===== src/rtl/if_stage.sv =====
// Instruction fetch stage: owns the PC and the fetch/data phase bit, and loads the IF/ID register.
// Latency: an instruction at PC p reaches IF/ID two clocks after pc_out becomes p. Throughput is one instruction per two clocks.
// Backpressure: stall holds the PC and IF/ID on advance edges. A redirect overrides a stall and injects a bubble.
module if_stage #(
    parameter int              XLEN      = 32,
    parameter logic [XLEN-1:0] RESET_PC  = '0,
    parameter logic [31:0]     NOP_INSTR = 32'h0000_0033
) (
    input  logic            clk,
    input  logic            rst,
    output logic            tick_tock,
    output logic [XLEN-1:0] mem_addr,
    input  logic [31:0]     mem_rdata,
    input  logic            stall,
    input  logic            redirect_valid,
    input  logic [XLEN-1:0] redirect_pc,
    output logic [XLEN-1:0] pc_out,
    output logic [XLEN-1:0] IF_ID_PC,
    output logic [31:0]     IF_ID_Inst,
    output logic            IF_ID_valid,
    output logic            fetch_err,
    output logic [31:0]     fetched_count
);

    // Word captured on the fetch edge. It is consumed on the following advance edge.
    logic [31:0] fetch_buf;

    // The memory sees the fetch PC all the time.
    // While tick_tock is high, the top-level mux routes the data address to the memory instead.
    assign mem_addr = pc_out;

    // Phase toggle, plus a fetch-edge capture and an advance-edge update.
    // On the advance edge the priority is redirect, then stall, then a normal advance.
    always_ff @(posedge clk or posedge rst) begin
        if (rst) begin
            tick_tock     <= 1'b0;
            pc_out        <= RESET_PC;
            IF_ID_PC      <= '0;
            IF_ID_Inst    <= NOP_INSTR;
            IF_ID_valid   <= 1'b0;
            fetch_err     <= 1'b0;
            fetched_count <= '0;
            fetch_buf     <= NOP_INSTR;
        end else begin
            tick_tock <= ~tick_tock;
            if (!tick_tock) begin
                // Fetch edge: only the buffer moves. A stalled PC simply re-reads the same word.
                fetch_buf <= mem_rdata;
            end else if (redirect_valid) begin
                // The target is forced to word alignment. Any dropped low bits are flagged for one advance period.
                pc_out      <= {redirect_pc[XLEN-1:2], 2'b00};
                IF_ID_PC    <= '0;
                IF_ID_Inst  <= NOP_INSTR;
                IF_ID_valid <= 1'b0;
                fetch_err   <= |redirect_pc[1:0];
            end else if (stall) begin
                fetch_err <= 1'b0;
            end else begin
                IF_ID_Inst    <= fetch_buf;
                IF_ID_PC      <= pc_out;
                IF_ID_valid   <= 1'b1;
                pc_out        <= pc_out + XLEN'(4);
                fetched_count <= fetched_count + 32'd1;
                fetch_err     <= 1'b0;
            end
        end
    end

endmodule


===== config.mk =====
export PLATFORM = ihp-sg13g2
export DESIGN_NAME = if_stage
export DESIGN_NICKNAME = d
export VERILOG_FILES = /design/src/rtl/if_stage.sv
export SDC_FILE = /design/constraint.sdc
export NUM_CORES = 1
export LEC_CHECK = 0
export BUFFER_PORTS_ARGS = -buffer_cell sg13g2_buf_2
export CAP_MARGIN = 20
export CORE_UTILIZATION = 54
export CTS_BUF_LIST = sg13g2_buf_8
export DETAILED_ROUTE_END_ITERATION = 16
export PLACE_DENSITY_LB_ADDON = 0.05
export RECOVER_POWER = 25
export SLEW_MARGIN = 20
export SYNTH_ARGS = -nofsm -noshare
export SYNTH_HDL_FRONTEND = slang
export SYNTH_SLANG_ARGS = --single-unit
export TNS_END_PERCENT = 1

===== constraint.sdc =====
create_clock -name clk -period 4.7 [get_ports clk]
set_input_delay 0.47 -clock clk [delete_from_list [all_inputs] [get_ports clk]]
set_output_delay 0.47 -clock clk [all_outputs]
set_load 0.1 [all_outputs]

==> After elaboration in Yosys (flattened, before gate mapping) <==
Index checks and enable logic that the tools add are counted.
{ "word_totals": {"reg_bits": 163, "in_bits": 68, "out_inout_bits": 163, "word_cells": 26} }
{ "op_classes": {"addsub": 2, "eq_ne": 1, "muxes": 9, "bitwise_logic": 3, "n_reduce_logical": 3} }
{ "ops": {"columns": ["operator", "n"], "rows": [
  ["32-bit two-way mux", 6],
  ["32-bit by 1-bit adder with 32-bit output, second input constant", 1],
  ["32-bit by 3-bit adder with 32-bit output, second input constant", 1],
  ["1-bit two-way mux", 3],
  ["1-bit inverter", 3],
  ["3-bit AND reduction", 1],
  ["2-bit by 1-bit != test with 1-bit output, second input constant", 1],
  ["2-bit AND reduction", 1],
  ["2-bit OR reduction", 1]
]} }

==> Logic depth before layout (Yosys ltp) <==
Gate-level depths: netlist (run 1).
{ "depth": {"depth_word": 3, "ltp_mapped": 8, "mapped_depth_nobuf": 5} }

==> Worst setup path after synthesis (run 1) <==
OpenSTA, ideal clock, no wires.
{ "synth_path": {"path_type": "reg2reg", "from": "register pc_out[5], in the netlist mem_addr[5]", "to": "register pc_out[19], in the netlist mem_addr[19]", "setup_ns": 0.139, "arrival_time_ns": 1.530, "required_time_ns": 4.561, "setup_slack_ns": 3.031, "path_stages_with_launch": 8, "path_buffers": 2, "period_less_slack_ns": 1.669, "cell_sequence": "dfrbpq_1 > buf_8 > nand4_1 > nor3_2 > and4_1 > buf_8 > nand3_1 > a221oi_1"} }
{ "synth_between": {"elab_chain_cells": 3} }
{ "synth_rtl": {"columns": ["item", "line", "text"], "rows": [
  ["start: declaration", "17", "output logic [XLEN-1:0] pc_out,"],
  ["start signal: assignment", "51", "pc_out <= {redirect_pc[XLEN-1:2], 2'b00};"],
  ["start signal: assignment", "62", "pc_out <= pc_out + XLEN'(4);"],
  ["32-bit by 3-bit adder with 32-bit output", "62", null],
  ["32-bit two-way mux", "56", "end else if (stall) begin"],
  ["32-bit two-way mux", "49", "end else if (redirect_valid) begin"]
]} }
Every way passes these cells. The select of a mux whose other input is x is not followed.
A chain may end at the register's enable or synchronous reset.

==> Worst setup path in the final report (run 1) <==
{ "layout_path": {"from": "input stall", "to": "register fetched_count[21]"} }
{ "layout_between": {"elab_chain_cells": 2} }
{ "layout_rtl": {"columns": ["item", "line", "text"], "rows": [
  ["start: declaration", "14", "input logic stall,"],
  ["1-bit inverter (no line)", null, null],
  ["3-bit AND reduction (no line)", null, null],
  ["end signal: assignment", "63", "fetched_count <= fetched_count + 32'd1;"],
  ["end: declaration", "22", "output logic [31:0] fetched_count"]
]} }
Every way passes these cells.

==> reports/qor.txt, run 1 <==
FINISH
--------------------------------------------------------------------------------------------------
Top library cells by usage in the layout, fill and taps aside ....................... sg13g2_buf_2, sg13g2_dfrbpq_1, sg13g2_buf_1
Multi-input logic area ..............................................................  0.00419 mm2
Filler cell count in the final layout ...............................................        1,191
Most frequent standard cell in the layout excluding fill and tap cells .............. sg13g2_buf_2
Synthesis-to-finish area growth .....................................................        22.9%
Net count of the finished layout ....................................................        1,054
Sequential Area .....................................................................  0.00784 mm2
Ant diodes ..........................................................................            0
Post-route non-filler standard cell count ...........................................          984
Share of layout cells above drive strength 1 ........................................        0.257

CRITICAL PATH
--------------------------------------------------------------------------------------------------
Category of the critical setup timing path .......................................... primary input to flip-flop
Critical Path Sink Type .............................................................    flip-flop
Critical path required time .........................................................      4.88 ns
Slack of the worst reg-to-reg path ..................................................      2.74 ns
Data arrival time of the worst path .................................................      2.34 ns
Max stage delay on crit path ........................................................      0.50 ns
Critical Path Most Common Cell ...................................................... sg13g2_buf_1
Cell-by-cell listing of the critical path ........................................... buf_1 -> buf_1 -> nand2b_1 -> nor3_1 -> nand4_1 -> buf_1 -> nor3_1 -> xor2_1
Nature of the critical path startpoint .............................................. primary input
Worst-path maximum fanout ...........................................................            8
Slowest-stage cell, CP .............................................................. sg13g2_nor3_1

YOSYS
--------------------------------------------------------------------------------------------------
Yosys reg bits ......................................................................          160
Synth warn ..........................................................................            1
Post-synthesis sequential area ratio ................................................        0.593
Mean area per synthesized cell ......................................................     18.6 um2
Count of mapped cells out of synthesis ..............................................          710
Summed instance area of the synthesized netlist .....................................   0.0132 mm2
Count of cell types in the netlist ..................................................           33

DIE
--------------------------------------------------------------------------------------------------
Std-Cell Rows .......................................................................           41
Initial Utilization .................................................................        0.547
Core ar. ............................................................................   0.0242 mm2
Total Die Area ......................................................................   0.0366 mm2
Well-Tap Cells ......................................................................            0
Die outline width ...................................................................       191 um
Vertical extent of the die ..........................................................       191 um
Number of placed I/O pins ...........................................................          231

ROUTING
--------------------------------------------------------------------------------------------------
Via-per-instance ratio ..............................................................         6.10
Post-route ant nets .................................................................            0
Count of unresolved DRC violations after routing ....................................            0
Detailed Route Iter0 Violations .....................................................          312
First-pass iteration count of the detailed router ...................................            4
Routed wire length ..................................................................    30,100 um
Number of vias after detailed routing ...............................................        6,005
Routed WL per cell ..................................................................      30.6 um

GLOBAL ROUTING
--------------------------------------------------------------------------------------------------
Global routing Metal3 resource utilization ..........................................        0.172
Global-route track usage on Metal4 ..................................................      0.00427
Largest net degree at the start of global routing ...................................           17
Number of antenna violations at the first check in global routing ...................            0
Global routing usage on Metal2 ......................................................        0.269
First-pass GRT wire length ..........................................................    45,700 um
Via count of the first global-routing pass ..........................................        6,339
Remaining global-route overflow .....................................................            0
Global routing usage summed across all routing layers ...............................        0.109
Most Crowded Layer GR ...............................................................       Metal2

CLOCK TREE
--------------------------------------------------------------------------------------------------
Clock tree from TritonCTS ...........................................................        built
CTS buffer count ....................................................................           49
Library cell used as clock root buffer .............................................. sg13g2_buf_8
# H-tree levels .....................................................................            5
Cells resized by post-CTS repair ....................................................            0
Number of hold buffers added after CTS ..............................................            0
Clock tree buffer depth .............................................................            3
CTS sink cnt ........................................................................          160
Clock transition time at the flip-flop clock pins of the worst setup and hold paths .      0.02 ns
Worst-Skew Late Latency .............................................................      0.30 ns
# Post-CTS Setup Buffers ............................................................            0

TIMING
--------------------------------------------------------------------------------------------------
Actual transition at the worst max-transition pin ...................................     0.600 ns
Number of failing hold endpoints at the final stage .................................            0
Setup TNS ...........................................................................         0 ns
Worst slew slack as a fraction of its limit .........................................        0.761
Final period demand of the worst path ...............................................      2.16 ns
RSZ-0062 raised after global routing ................................................           no
Worst Setup Slack, final ............................................................      2.54 ns
Maximum clock skew at final layout ..................................................   0.00389 ns
Final-layout worst hold slack .......................................................     0.278 ns
Maximum frequency from static timing analysis .......................................      464 MHz
Fin crit share ......................................................................        0.459
Number of max-slew violations in the final report ...................................            0
Number of max-fanout violations in the final report .................................            1
Setup-violating endpoint count in the final report ..................................            0

POWER
--------------------------------------------------------------------------------------------------
Clock power share ...................................................................        0.306
PD cells ............................................................................   233 mW/mm2
Switching power .....................................................................     0.969 mW
Proportion of total power due to net switching ......................................        0.256
Leak Pwr ............................................................................       601 nW
Internal power ......................................................................      2.82 mW
Power consumption ...................................................................      3.79 mW
Sequential Power Share ..............................................................        0.527
Combinational power share ...........................................................        0.167
Worst-case vdd ir drop ..............................................................      4.15 mV

PLACEMENT
--------------------------------------------------------------------------------------------------
Detailed Place HPWL .................................................................    23,600 um
Count of placed standard cells including taps .......................................          935
Post-Place Setup Slack ..............................................................      2.56 ns
Port bufs ...........................................................................          226
Routability Congestion ..............................................................        0.605

OUTCOME
--------------------------------------------------------------------------------------------------
Run status .......................................................................... complete, but fails checks
Failing checks ...................................................................... max-fanout violations

MIN PATH
--------------------------------------------------------------------------------------------------
Worst min path class ................................................................ flip-flop to flip-flop

FLOW RUN
--------------------------------------------------------------------------------------------------
Max cap viols .......................................................................            0

layout make-up:
type                       count  area share
timing repair buffer         303       0.158
sequential                   160       0.483
tie                            4     0.00179
clock buffer                  49      0.0712
inverter                      85      0.0285
multi-input combinational    383       0.258
state kept, by name (all words and copies together) (netlist names):
signal         cells
fetch_err          1
tick_tock          1
mem_addr          30
IF_ID_valid        1
IF_ID_Inst        32
fetched_count     32
fetch_buf         32
IF_ID_PC          31
power groups by stage:
| stage | combinational [mW] | sequential, mW | clock, mW |
|---|---|---|---|
| 4_1_cts | 0.640 | 2.00 | 1.17 |
| 5_1_grt | 0.659 | 2.01 | 1.23 |
| 3_3_place_gp | 0.634 | 2.01 | 0 |
| 6_report | 0.632 | 2.00 | 1.16 |
| 3_5_place_dp | 0.638 | 2.01 | 0 |
| 2_1_floorplan | 0.232 | 2.28 | 0 |
worst paths after layout:
kind                                          startpoint                            end  cells after the start
max                                                stall  fetched_count[21]$_DFFE_PP0P_                      8
min                        fetched_count[31]$_DFFE_PP0P_  fetched_count[31]$_DFFE_PP0P_                      1
max reg2reg                          tick_tock$_DFF_PP0_  fetched_count[21]$_DFFE_PP0P_                      6
min reg2reg                fetched_count[31]$_DFFE_PP0P_  fetched_count[31]$_DFFE_PP0P_                      1
max in group asynchronous                            rst       IF_ID_PC[29]$_DFFE_PP0P_                      7
min in group asynchronous                            rst   fetched_count[3]$_DFFE_PP0P_                      2
cell usage after synthesis:
master,count,area (um2)
sg13g2_a21o_1,8,102
sg13g2_a21oi_1,10,90.7
sg13g2_a221oi_1,8,116
sg13g2_a22oi_1,75,814
sg13g2_and2_1,5,45.4
sg13g2_and3_1,8,102
sg13g2_and4_1,5,72.6
sg13g2_buf_1,69,501
sg13g2_buf_2,5,45.4
sg13g2_buf_4,1,14.5
sg13g2_buf_8,6,142
sg13g2_dfrbpq_1,160,7840
sg13g2_inv_1,85,463
sg13g2_mux2_1,32,581
sg13g2_nand2_1,25,181
sg13g2_nand2_2,1,10.9
sg13g2_nand2b_1,21,191
sg13g2_nand2b_2,1,14.5
sg13g2_nand3_1,28,254
sg13g2_nand3b_1,5,63.5
sg13g2_nand4_1,14,152
sg13g2_nor2_1,36,261
sg13g2_nor2b_1,7,63.5
sg13g2_nor3_1,13,118
sg13g2_nor3_2,4,65.3
sg13g2_nor4_1,6,65.3
sg13g2_o21ai_1,33,299
sg13g2_or2_1,1,9.07
sg13g2_or3_1,3,38.1
sg13g2_or4_1,2,29.0
sg13g2_tielo,1,7.26
sg13g2_xnor2_1,17,247
sg13g2_xor2_1,15,218
critical path: cells and delay by family:
family	cells	cell delay (ns)
xor+xnor	1	0.12
buf+inv	3	0.47
simple gates	4	1.26
stage by stage:
step | area [um2] | utilization
after floorplan | 13200 | -
after global placement | 15100 | 0.626
after detailed placement | 15100 | 0.626
after CTS | 16300 | 0.674
after global routing | 16200 | 0.672
final | 16200 | 0.672
layer usage:
layer   part of all wire  wire, um  vias up
Metal5           0.00066        20        -
Metal4             0.040      1210        4
Metal3              0.45     13500      142
Metal2              0.51     15500     2786
Metal1                 -         -     3073
cells by family after synthesis:
family / count (synthesis) / synth area share
other cells: 1 / 0.000549
xor+xnor: 32 / 0.0352
compound gates: 134 / 0.108
simple gates: 185 / 0.131
buf+inv: 166 / 0.0882
mux: 32 / 0.0439
flops: 160 / 0.593
Power figures use the tool's default switching activity.
==> inputs of run 2 (changes only) <==
- ABC_AREA: not set -> 1
- CORE_UTILIZATION: 54 -> 48
- clock period: 4.7 -> 1.8 ns (I/O delays scaled with it)
==> reports/qor.txt, run 2 <==
OUTCOME
--------------------------------------------------------------------------------------------------
Run status .......................................................................... complete, but fails checks
Failing checks ...................................................................... max-fanout violations, negative setup slack

DIE
--------------------------------------------------------------------------------------------------
Vertical extent of the die ..........................................................       199 um   +3.9%
Die outline width ...................................................................       199 um   +3.9%
Std-Cell Rows .......................................................................           42   +2.4%
Number of placed I/O pins ...........................................................          231   unchanged
Well-Tap Cells ......................................................................            0   unchanged
Initial Utilization .................................................................        0.498   -0.0488
Core ar. ............................................................................   0.0259 mm2   +7.2%
Total Die Area ......................................................................   0.0396 mm2   +8.0%

FLOW RUN
--------------------------------------------------------------------------------------------------
Max cap viols .......................................................................            0   unchanged

FINISH
--------------------------------------------------------------------------------------------------
Share of layout cells above drive strength 1 ........................................        0.291   +0.0339
Top library cells by usage in the layout, fill and taps aside ....................... sg13g2_buf_2, sg13g2_dfrbpq_1, sg13g2_buf_1
Registers with the highest flip-flop counts ......................................... IF_ID_Inst x32, fetch_buf x32, fetched_count x32
Synthesis-to-finish area growth .....................................................        29.9%
Filler cell count in the final layout ...............................................        1,324   +11%
Ant diodes ..........................................................................            0   unchanged
Post-route non-filler standard cell count ...........................................        1,086   +10%
Most frequent standard cell in the layout excluding fill and tap cells .............. sg13g2_buf_2
Final Instance Area .................................................................   0.0168 mm2   +3.2%
Net count of the finished layout ....................................................        1,156   +9.7%

GLOBAL ROUTING
--------------------------------------------------------------------------------------------------
Global-route track usage on Metal4 ..................................................      0.00112   -0.00315
First-pass GRT wire length ..........................................................    43,000 um   -5.9%
Largest net degree at the start of global routing ...................................           17   unchanged
Global routing usage on Metal2 ......................................................        0.232   -0.0374
Number of antenna violations at the first check in global routing ...................            0   unchanged
Most Crowded Layer GR ...............................................................       Metal2
Global routing Metal3 resource utilization ..........................................        0.154   -0.0186
Via count of the first global-routing pass ..........................................        6,260   -1.2%
Remaining global-route overflow .....................................................            0   unchanged
Global routing usage summed across all routing layers ...............................       0.0947   -0.0141

TIMING
--------------------------------------------------------------------------------------------------
Setup-violating endpoint count in the final report ..................................           12   +12
Maximum clock skew at final layout ..................................................   0.00473 ns   +0.000839 ns
Final period demand of the worst path ...............................................      1.95 ns
Setup TNS ...........................................................................     -1.15 ns   -1.15 ns
RSZ-0062 raised after global routing ................................................          yes
Actual transition at the worst max-transition pin ...................................     0.286 ns   -0.313 ns
Number of max-fanout violations in the final report .................................            1   unchanged
Worst slew slack as a fraction of its limit .........................................        0.886   +0.125
Fin crit share ......................................................................         1.09
Worst Setup Slack, final ............................................................    -0.155 ns   -2.70 ns
Number of failing hold endpoints at the final stage .................................            0   unchanged
Maximum frequency from static timing analysis .......................................      512 MHz
Number of max-slew violations in the final report ...................................            0   unchanged

CRITICAL PATH
--------------------------------------------------------------------------------------------------
Data arrival time of the worst path .................................................      2.13 ns   -0.21 ns
Number of cells on the worst reg-to-reg path ........................................           16   +10
Critical path required time .........................................................      1.97 ns   -2.91 ns
Nature of the critical path startpoint ..............................................    flip-flop
Worst-path maximum fanout ...........................................................            3   -5
Category of the critical setup timing path .......................................... flip-flop to flip-flop
Critical Path Sink Type .............................................................    flip-flop

CLOCK TREE
--------------------------------------------------------------------------------------------------
# H-tree levels .....................................................................            5   unchanged
Clock tree from TritonCTS ...........................................................        built
Library cell used as clock root buffer .............................................. sg13g2_buf_8
Clock tree buffer depth .............................................................            3   unchanged
# Post-CTS Setup Buffers ............................................................            0   unchanged
CTS sink cnt ........................................................................          160   unchanged
Clock transition time at the flip-flop clock pins of the worst setup and hold paths .      0.03 ns   about the same
CTS buffer count ....................................................................           49   unchanged
Worst-Skew Late Latency .............................................................      0.30 ns   about the same

ROUTING
--------------------------------------------------------------------------------------------------
Detailed Route Iter0 Violations .....................................................          384   +23%
Number of vias after detailed routing ...............................................        5,871   -2.2%
Routed wire length ..................................................................    28,400 um   -5.7%
Count of unresolved DRC violations after routing ....................................            0   unchanged
First-pass iteration count of the detailed router ...................................            4   unchanged
Via-per-instance ratio ..............................................................         5.41   -11%
Routed WL per cell ..................................................................      26.2 um   -15%
Post-route ant nets .................................................................            0   unchanged

YOSYS
--------------------------------------------------------------------------------------------------
Primary FF master, synth ............................................................ sg13g2_dfrbpq_1
Cell with the most instances after synthesis ........................................ sg13g2_dfrbpq_1
Yosys top cell by area .............................................................. sg13g2_dfrbpq_1
Most area-consuming cells after synthesis ........................................... sg13g2_dfrbpq_1, sg13g2_o21ai_1, sg13g2_nand2_1, sg13g2_mux2_1, sg13g2_inv_1
Summed instance area of the synthesized netlist .....................................   0.0129 mm2   -2.4%
Count of cell types in the netlist ..................................................           26   -21%
Post-synth top cells ................................................................ sg13g2_dfrbpq_1, sg13g2_nand2_1, sg13g2_o21ai_1
Count of mapped cells out of synthesis ..............................................          741   +4.4%
Area share of the largest cell type after synthesis .................................        0.608   +0.0145
Yosys reg bits ......................................................................          160   unchanged
Mean area per synthesized cell ......................................................     17.4 um2   -6.5%
Synth warn ..........................................................................            1   unchanged
Post-synthesis sequential area ratio ................................................        0.608   +0.0145

PLACEMENT
--------------------------------------------------------------------------------------------------
Detailed Place HPWL .................................................................    22,700 um   -3.8%
Post-place instance area ............................................................   0.0154 mm2   +1.9%
Post-Place Setup Slack ..............................................................    -0.187 ns   -2.75 ns
Routability Congestion ..............................................................        0.576   -4.7%
Count of placed standard cells including taps .......................................        1,033   +10%
Port bufs ...........................................................................          226   unchanged

POWER
--------------------------------------------------------------------------------------------------
Worst-case vdd ir drop ..............................................................      11.0 mV   +160%
Leak Pwr ............................................................................       682 nW   +14%
PD cells ............................................................................   610 mW/mm2   +160%

MIN PATH
--------------------------------------------------------------------------------------------------
WHS Path Cells ......................................................................            3   +2
Worst min path class ................................................................ primary input to flip-flop

-- run 2: cell count changes in the layout (fill, tap and decap cells not counted), moves of 11 or more --
cell,previous run,this run
sg13g2_nor3_1,14,1
sg13g2_nand2_2,1,12
sg13g2_a22oi_1,75,10
sg13g2_buf_1,103,121
sg13g2_buf_2,200,233
sg13g2_nand2_1,25,106
sg13g2_o21ai_1,33,99
sg13g2_a21oi_1,10,23
-- run 2: cell families after synthesis --
kind of cell | count (synthesis) | synth area share
other cells | 1 | 0.000563
xor+xnor | 30 | 0.0338
simple gates | 228 | 0.142
buf+inv | 156 | 0.0757
compound gates | 137 | 0.0993
mux | 29 | 0.0408
flops | 160 | 0.608
-- run 2: power breakdown --
| part | total (mW) | switching [mW] | internal [mW] |
|---|---|---|---|
| registers | 5.23 | 0.132 | 5.10 |
| logic | 1.95 | 1.55 | 0.399 |
| clock network | 3.04 | 1.05 | 1.99 |
| total | 10.2 | 2.73 | 7.49 |
-- run 2: path summary, 6_finish.rpt --
kind | startpoint | endpoint | slack (ns)
worst max-delay path | mem_addr[2]$_DFFE_PP0P_ | mem_addr[24]$_DFFE_PP0P_ | -0.15
worst min-delay path | redirect_pc[6] | mem_addr[6]$_DFFE_PP0P_ | 0.06
worst max register to register | mem_addr[2]$_DFFE_PP0P_ | mem_addr[24]$_DFFE_PP0P_ | -0.15
worst min register to register | fetched_count[31]$_DFFE_PP0P_ | fetched_count[31]$_DFFE_PP0P_ | 0.28
max in group asynchronous | rst | IF_ID_Inst[26]$_DFFE_PP0P_ | 0.84
min in group asynchronous | rst | IF_ID_Inst[10]$_DFFE_PP0P_ | 0.35
-- run 2: final cells by class --
cell class | instances | area, um2 | share of cell area
Tie cell | 4 | 29.0 | 0.00173
Timing Repair Buffer | 358 | 3060 | 0.182
Inverter | 91 | 499 | 0.0298
Multi-Input combinational cell | 424 | 4170 | 0.249
Clock buffer | 49 | 1160 | 0.0690
Sequential cell | 160 | 7840 | 0.468
-- run 2: per-stage QoR --
| step | power, mW | utilization | hold WS (ns) |
|---|---|---|---|
| floorplan | 6.74 | - | 0.254 |
| CTS | 10.3 | 0.645 | 0.0355 |
| detailed placement | 7.21 | 0.596 | 0.278 |
| global placement | 7.19 | 0.596 | 0.268 |
| global route | 10.5 | 0.647 | 0.0328 |
| finish | 10.2 | 0.647 | 0.0636 |
-- run 2: what timing repair did --
item	in CTS	in global routing
setup endpoints to repair	15	25
hold buffers	4	0
gates resized for setup	12	16
pin swaps	2	1
hold endpoints to repair	4	0
-- run 2: critical path, cell delays in order (launching register included) --
cell and delay, ns:
sg13g2_dfrbpq_2 0.19, sg13g2_nand2_2 0.06, sg13g2_nor3_2 0.10, sg13g2_nand4_1 0.16
sg13g2_nor3_2 0.12, sg13g2_nand4_1 0.11, sg13g2_buf_2 0.11, sg13g2_nor3_2 0.08
sg13g2_nand4_1 0.17, sg13g2_nor3_2 0.11, sg13g2_nand3_1 0.13, sg13g2_buf_1 0.11
sg13g2_buf_1 0.07, sg13g2_and2_1 0.07, sg13g2_o21ai_1 0.09, sg13g2_nand3_1 0.09
sg13g2_o21ai_1 0.05
-- run 2: routing by layer --
layer	share of wire	wire length, um
Metal4	0.014	402
Metal3	0.45	12900
Metal2	0.53	15100
Metal5	0.00063	18
==> inputs of run 3 (changes only) <==
==> constraint.sdc (replaced) <==
create_clock -name clk -period 1.8 [get_ports clk]
set_input_delay 0.09 -clock clk [delete_from_list [all_inputs] [get_ports clk]]
set_output_delay 0.09 -clock clk [all_outputs]
set_load 0.1 [all_outputs]
==> reports/qor.txt, run 3 (synthesis gave the netlist of run 2 again) <==
OUTCOME
--------------------------------------------------------------------------------------------------
Run status .......................................................................... complete, but fails checks
Failing checks ...................................................................... max-fanout violations, negative setup slack

CRITICAL PATH
--------------------------------------------------------------------------------------------------
Max stage delay on crit path ........................................................      0.19 ns   about the same
Data arrival time of the worst path .................................................      2.13 ns   about the same
Critical Path Most Common Cell ...................................................... sg13g2_nor3_2
Category of the critical setup timing path .......................................... flip-flop to flip-flop
Worst-path maximum fanout ...........................................................            5   +2
Slowest-stage cell, CP .............................................................. sg13g2_dfrbpq_1
Cell-by-cell listing of the critical path ........................................... nand2_2 -> nor3_2 -> nand4_1 -> nor3_2 -> nand4_1 -> buf_2 -> nor3_2 -> nand4_1 -> nor3_2 -> nand3_1 -> nor3_2 -> buf_2 -> nand2_2 -> nor2_2 -> nor2b_1 -> a22oi_1
Critical path required time .........................................................      1.97 ns   about the same
Critical Path Sink Type .............................................................    flip-flop
Nature of the critical path startpoint ..............................................    flip-flop

ROUTING
--------------------------------------------------------------------------------------------------
Metal3 layer wire length in the routed design .......................................    13,300 um   +2.9%
Routed WL per cell ..................................................................      26.1 um   -0.46%
Via-per-instance ratio ..............................................................         5.44   +0.56%
Wl on Metal2 ........................................................................    15,500 um   +2.4%
Count of unresolved DRC violations after routing ....................................            0   unchanged
First-pass iteration count of the detailed router ...................................            4   unchanged
Post-route ant nets .................................................................            0   unchanged
Detailed Route Iter0 Violations .....................................................          283   -26%
Wire length on Metal4 ...............................................................       414 um   +3.0%
Routed wire length ..................................................................    29,200 um   +2.6%
Number of vias after detailed routing ...............................................        6,083   +3.6%

FINISH
--------------------------------------------------------------------------------------------------
Top library cells by usage in the layout, fill and taps aside ....................... sg13g2_buf_2, sg13g2_dfrbpq_1, sg13g2_buf_1
Post-route non-filler standard cell count ...........................................        1,119   +3.0%
Synthesis-to-finish area growth .....................................................        34.7%
Most frequent standard cell in the layout excluding fill and tap cells .............. sg13g2_buf_2
Registers with the highest flip-flop counts ......................................... IF_ID_Inst x32, fetch_buf x32, fetched_count x32
Ant diodes ..........................................................................            0   unchanged
Net count of the finished layout ....................................................        1,189   +2.9%
Share of layout cells above drive strength 1 ........................................        0.290   -0.00143

DIE
--------------------------------------------------------------------------------------------------
Die outline width ...................................................................       199 um   unchanged
Initial Utilization .................................................................        0.498   unchanged
Well-Tap Cells ......................................................................            0   unchanged
Core ar. ............................................................................   0.0259 mm2   unchanged
Number of placed I/O pins ...........................................................          231   unchanged
Total Die Area ......................................................................   0.0396 mm2   unchanged
Vertical extent of the die ..........................................................       199 um   unchanged
Std-Cell Rows .......................................................................           42   unchanged

CLOCK TREE
--------------------------------------------------------------------------------------------------
# Post-CTS Setup Buffers ............................................................            0   unchanged
Library cell used as clock root buffer .............................................. sg13g2_buf_8
# H-tree levels .....................................................................            5   unchanged
CTS sink cnt ........................................................................          160   unchanged
Clock tree buffer depth .............................................................            3   unchanged
Clock tree from TritonCTS ...........................................................        built
Worst-Skew Late Latency .............................................................      0.30 ns   about the same
Clock transition time at the flip-flop clock pins of the worst setup and hold paths .      0.03 ns   about the same
CTS buffer count ....................................................................           49   unchanged

TIMING
--------------------------------------------------------------------------------------------------
Number of failing hold endpoints at the final stage .................................            0   unchanged
Number of max-slew violations in the final report ...................................            0   unchanged
Worst Setup Slack, final ............................................................    -0.162 ns   -0.00750 ns
Maximum clock skew at final layout ..................................................   0.00434 ns   -0.000395 ns
Number of max-fanout violations in the final report .................................            1   unchanged
Maximum frequency from static timing analysis .......................................      510 MHz   -0.38%
Setup-violating endpoint count in the final report ..................................           10   -2
Fin crit share ......................................................................         1.09   +0.00417
Final period demand of the worst path ...............................................      1.96 ns   +0.00750 ns
Worst slew slack as a fraction of its limit .........................................        0.900   +0.0143
RSZ-0062 raised after global routing ................................................          yes
Actual transition at the worst max-transition pin ...................................     0.251 ns   -0.0358 ns

GLOBAL ROUTING
--------------------------------------------------------------------------------------------------
First-pass GRT wire length ..........................................................    44,500 um   +3.5%
Global routing usage summed across all routing layers ...............................       0.0978   +0.00306
Remaining global-route overflow .....................................................            0   unchanged
Via count of the first global-routing pass ..........................................        6,466   +3.3%
Largest net degree at the start of global routing ...................................           17   unchanged
Number of antenna violations at the first check in global routing ...................            0   unchanged

PLACEMENT
--------------------------------------------------------------------------------------------------
Routability Congestion ..............................................................        0.586   +1.7%
Count of placed standard cells including taps .......................................        1,030   -0.29%
Port bufs ...........................................................................          226   unchanged
Detailed Place HPWL .................................................................    22,800 um   +0.48%

POWER
--------------------------------------------------------------------------------------------------
Leak Pwr ............................................................................       664 nW   -2.7%
PD cells ............................................................................   592 mW/mm2   -2.9%
Worst-case vdd ir drop ..............................................................      4.91 mV   -55%
Power consumption ...................................................................      10.3 mW   +0.70%

MIN PATH
--------------------------------------------------------------------------------------------------
Worst min path class ................................................................ primary input to flip-flop

FLOW RUN
--------------------------------------------------------------------------------------------------
Max cap viols .......................................................................            0   unchanged

[run 3: final timing paths]
kind	from	end	slack (ns)	cells after the start
worst min-delay path	redirect_pc[20]	mem_addr[20]$_DFFE_PP0P_	0.03	3
min in group asynchronous	rst	IF_ID_valid$_DFFE_PP0P_	0.15	2
max in group asynchronous	rst	IF_ID_Inst[4]$_DFFE_PP1P_	0.86	5
worst max register to register	mem_addr[3]$_DFFE_PP0P_	mem_addr[29]$_DFFE_PP0P_	-0.16	16
worst min register to register	tick_tock$_DFF_PP0_	tick_tock$_DFF_PP0_	0.25	1
worst max-delay path	mem_addr[3]$_DFFE_PP0P_	mem_addr[29]$_DFFE_PP0P_	-0.16	16
[run 3: power by group]
group | switching [mW] | internal, mW
logic | 1.57 | 0.448
clock network | 1.04 | 1.99
registers | 0.135 | 5.10
[run 3: per-stage QoR]
stage	area, um2	setup slack [ns]	hold slack [ns]	util	setup TNS, ns
final	17400	-0.162	0.0264	0.670	-0.990
after global routing	17400	-0.406	0.00798	0.670	-4.38
after CTS	17300	-0.185	0.00593	0.669	-1.42
after detailed placement	15500	-0.211	0.227	0.597	-2.12
after global placement	15500	-0.136	0.224	0.597	-1.07
after floorplan	12900	-0.688	0.164	-	-12.97
[run 3: what timing repair did]
item	in CTS	in global routing
hold buffers	40	0
endpoints found under the setup margin	16	24
endpoints found under the hold margin	39	0
resized for setup	12	19
[run 3: cell type report]
class / count / area [um2]
fillers: 1253 / 8540
flip-flops and latches: 160 / 7840
multi-input cells: 424 / 4180
repair buffers: 391 / 3660
clock buffers: 49 / 1160
inverters: 91 / 503
tie cells: 4 / 29.0
[run 3: critical path, delay by kind of cell, from the launching register on]
| family | cells | cell delay (ns) |
|---|---|---|
| compound gates | 1 | 0.08 |
| buf+inv | 2 | 0.25 |
| flops | 1 | 0.19 |
| simple gates | 13 | 1.32 |
[run 3: layer usage]
metal | global-route usage | share of wire | vias to the layer above
Metal1 | - | - | 3243
Metal5 | 0 | 0 | -
Metal4 | 0.000783 | 0.014 | 0
Metal3 | 0.158 | 0.45 | 87
Metal2 | 0.240 | 0.53 | 2753
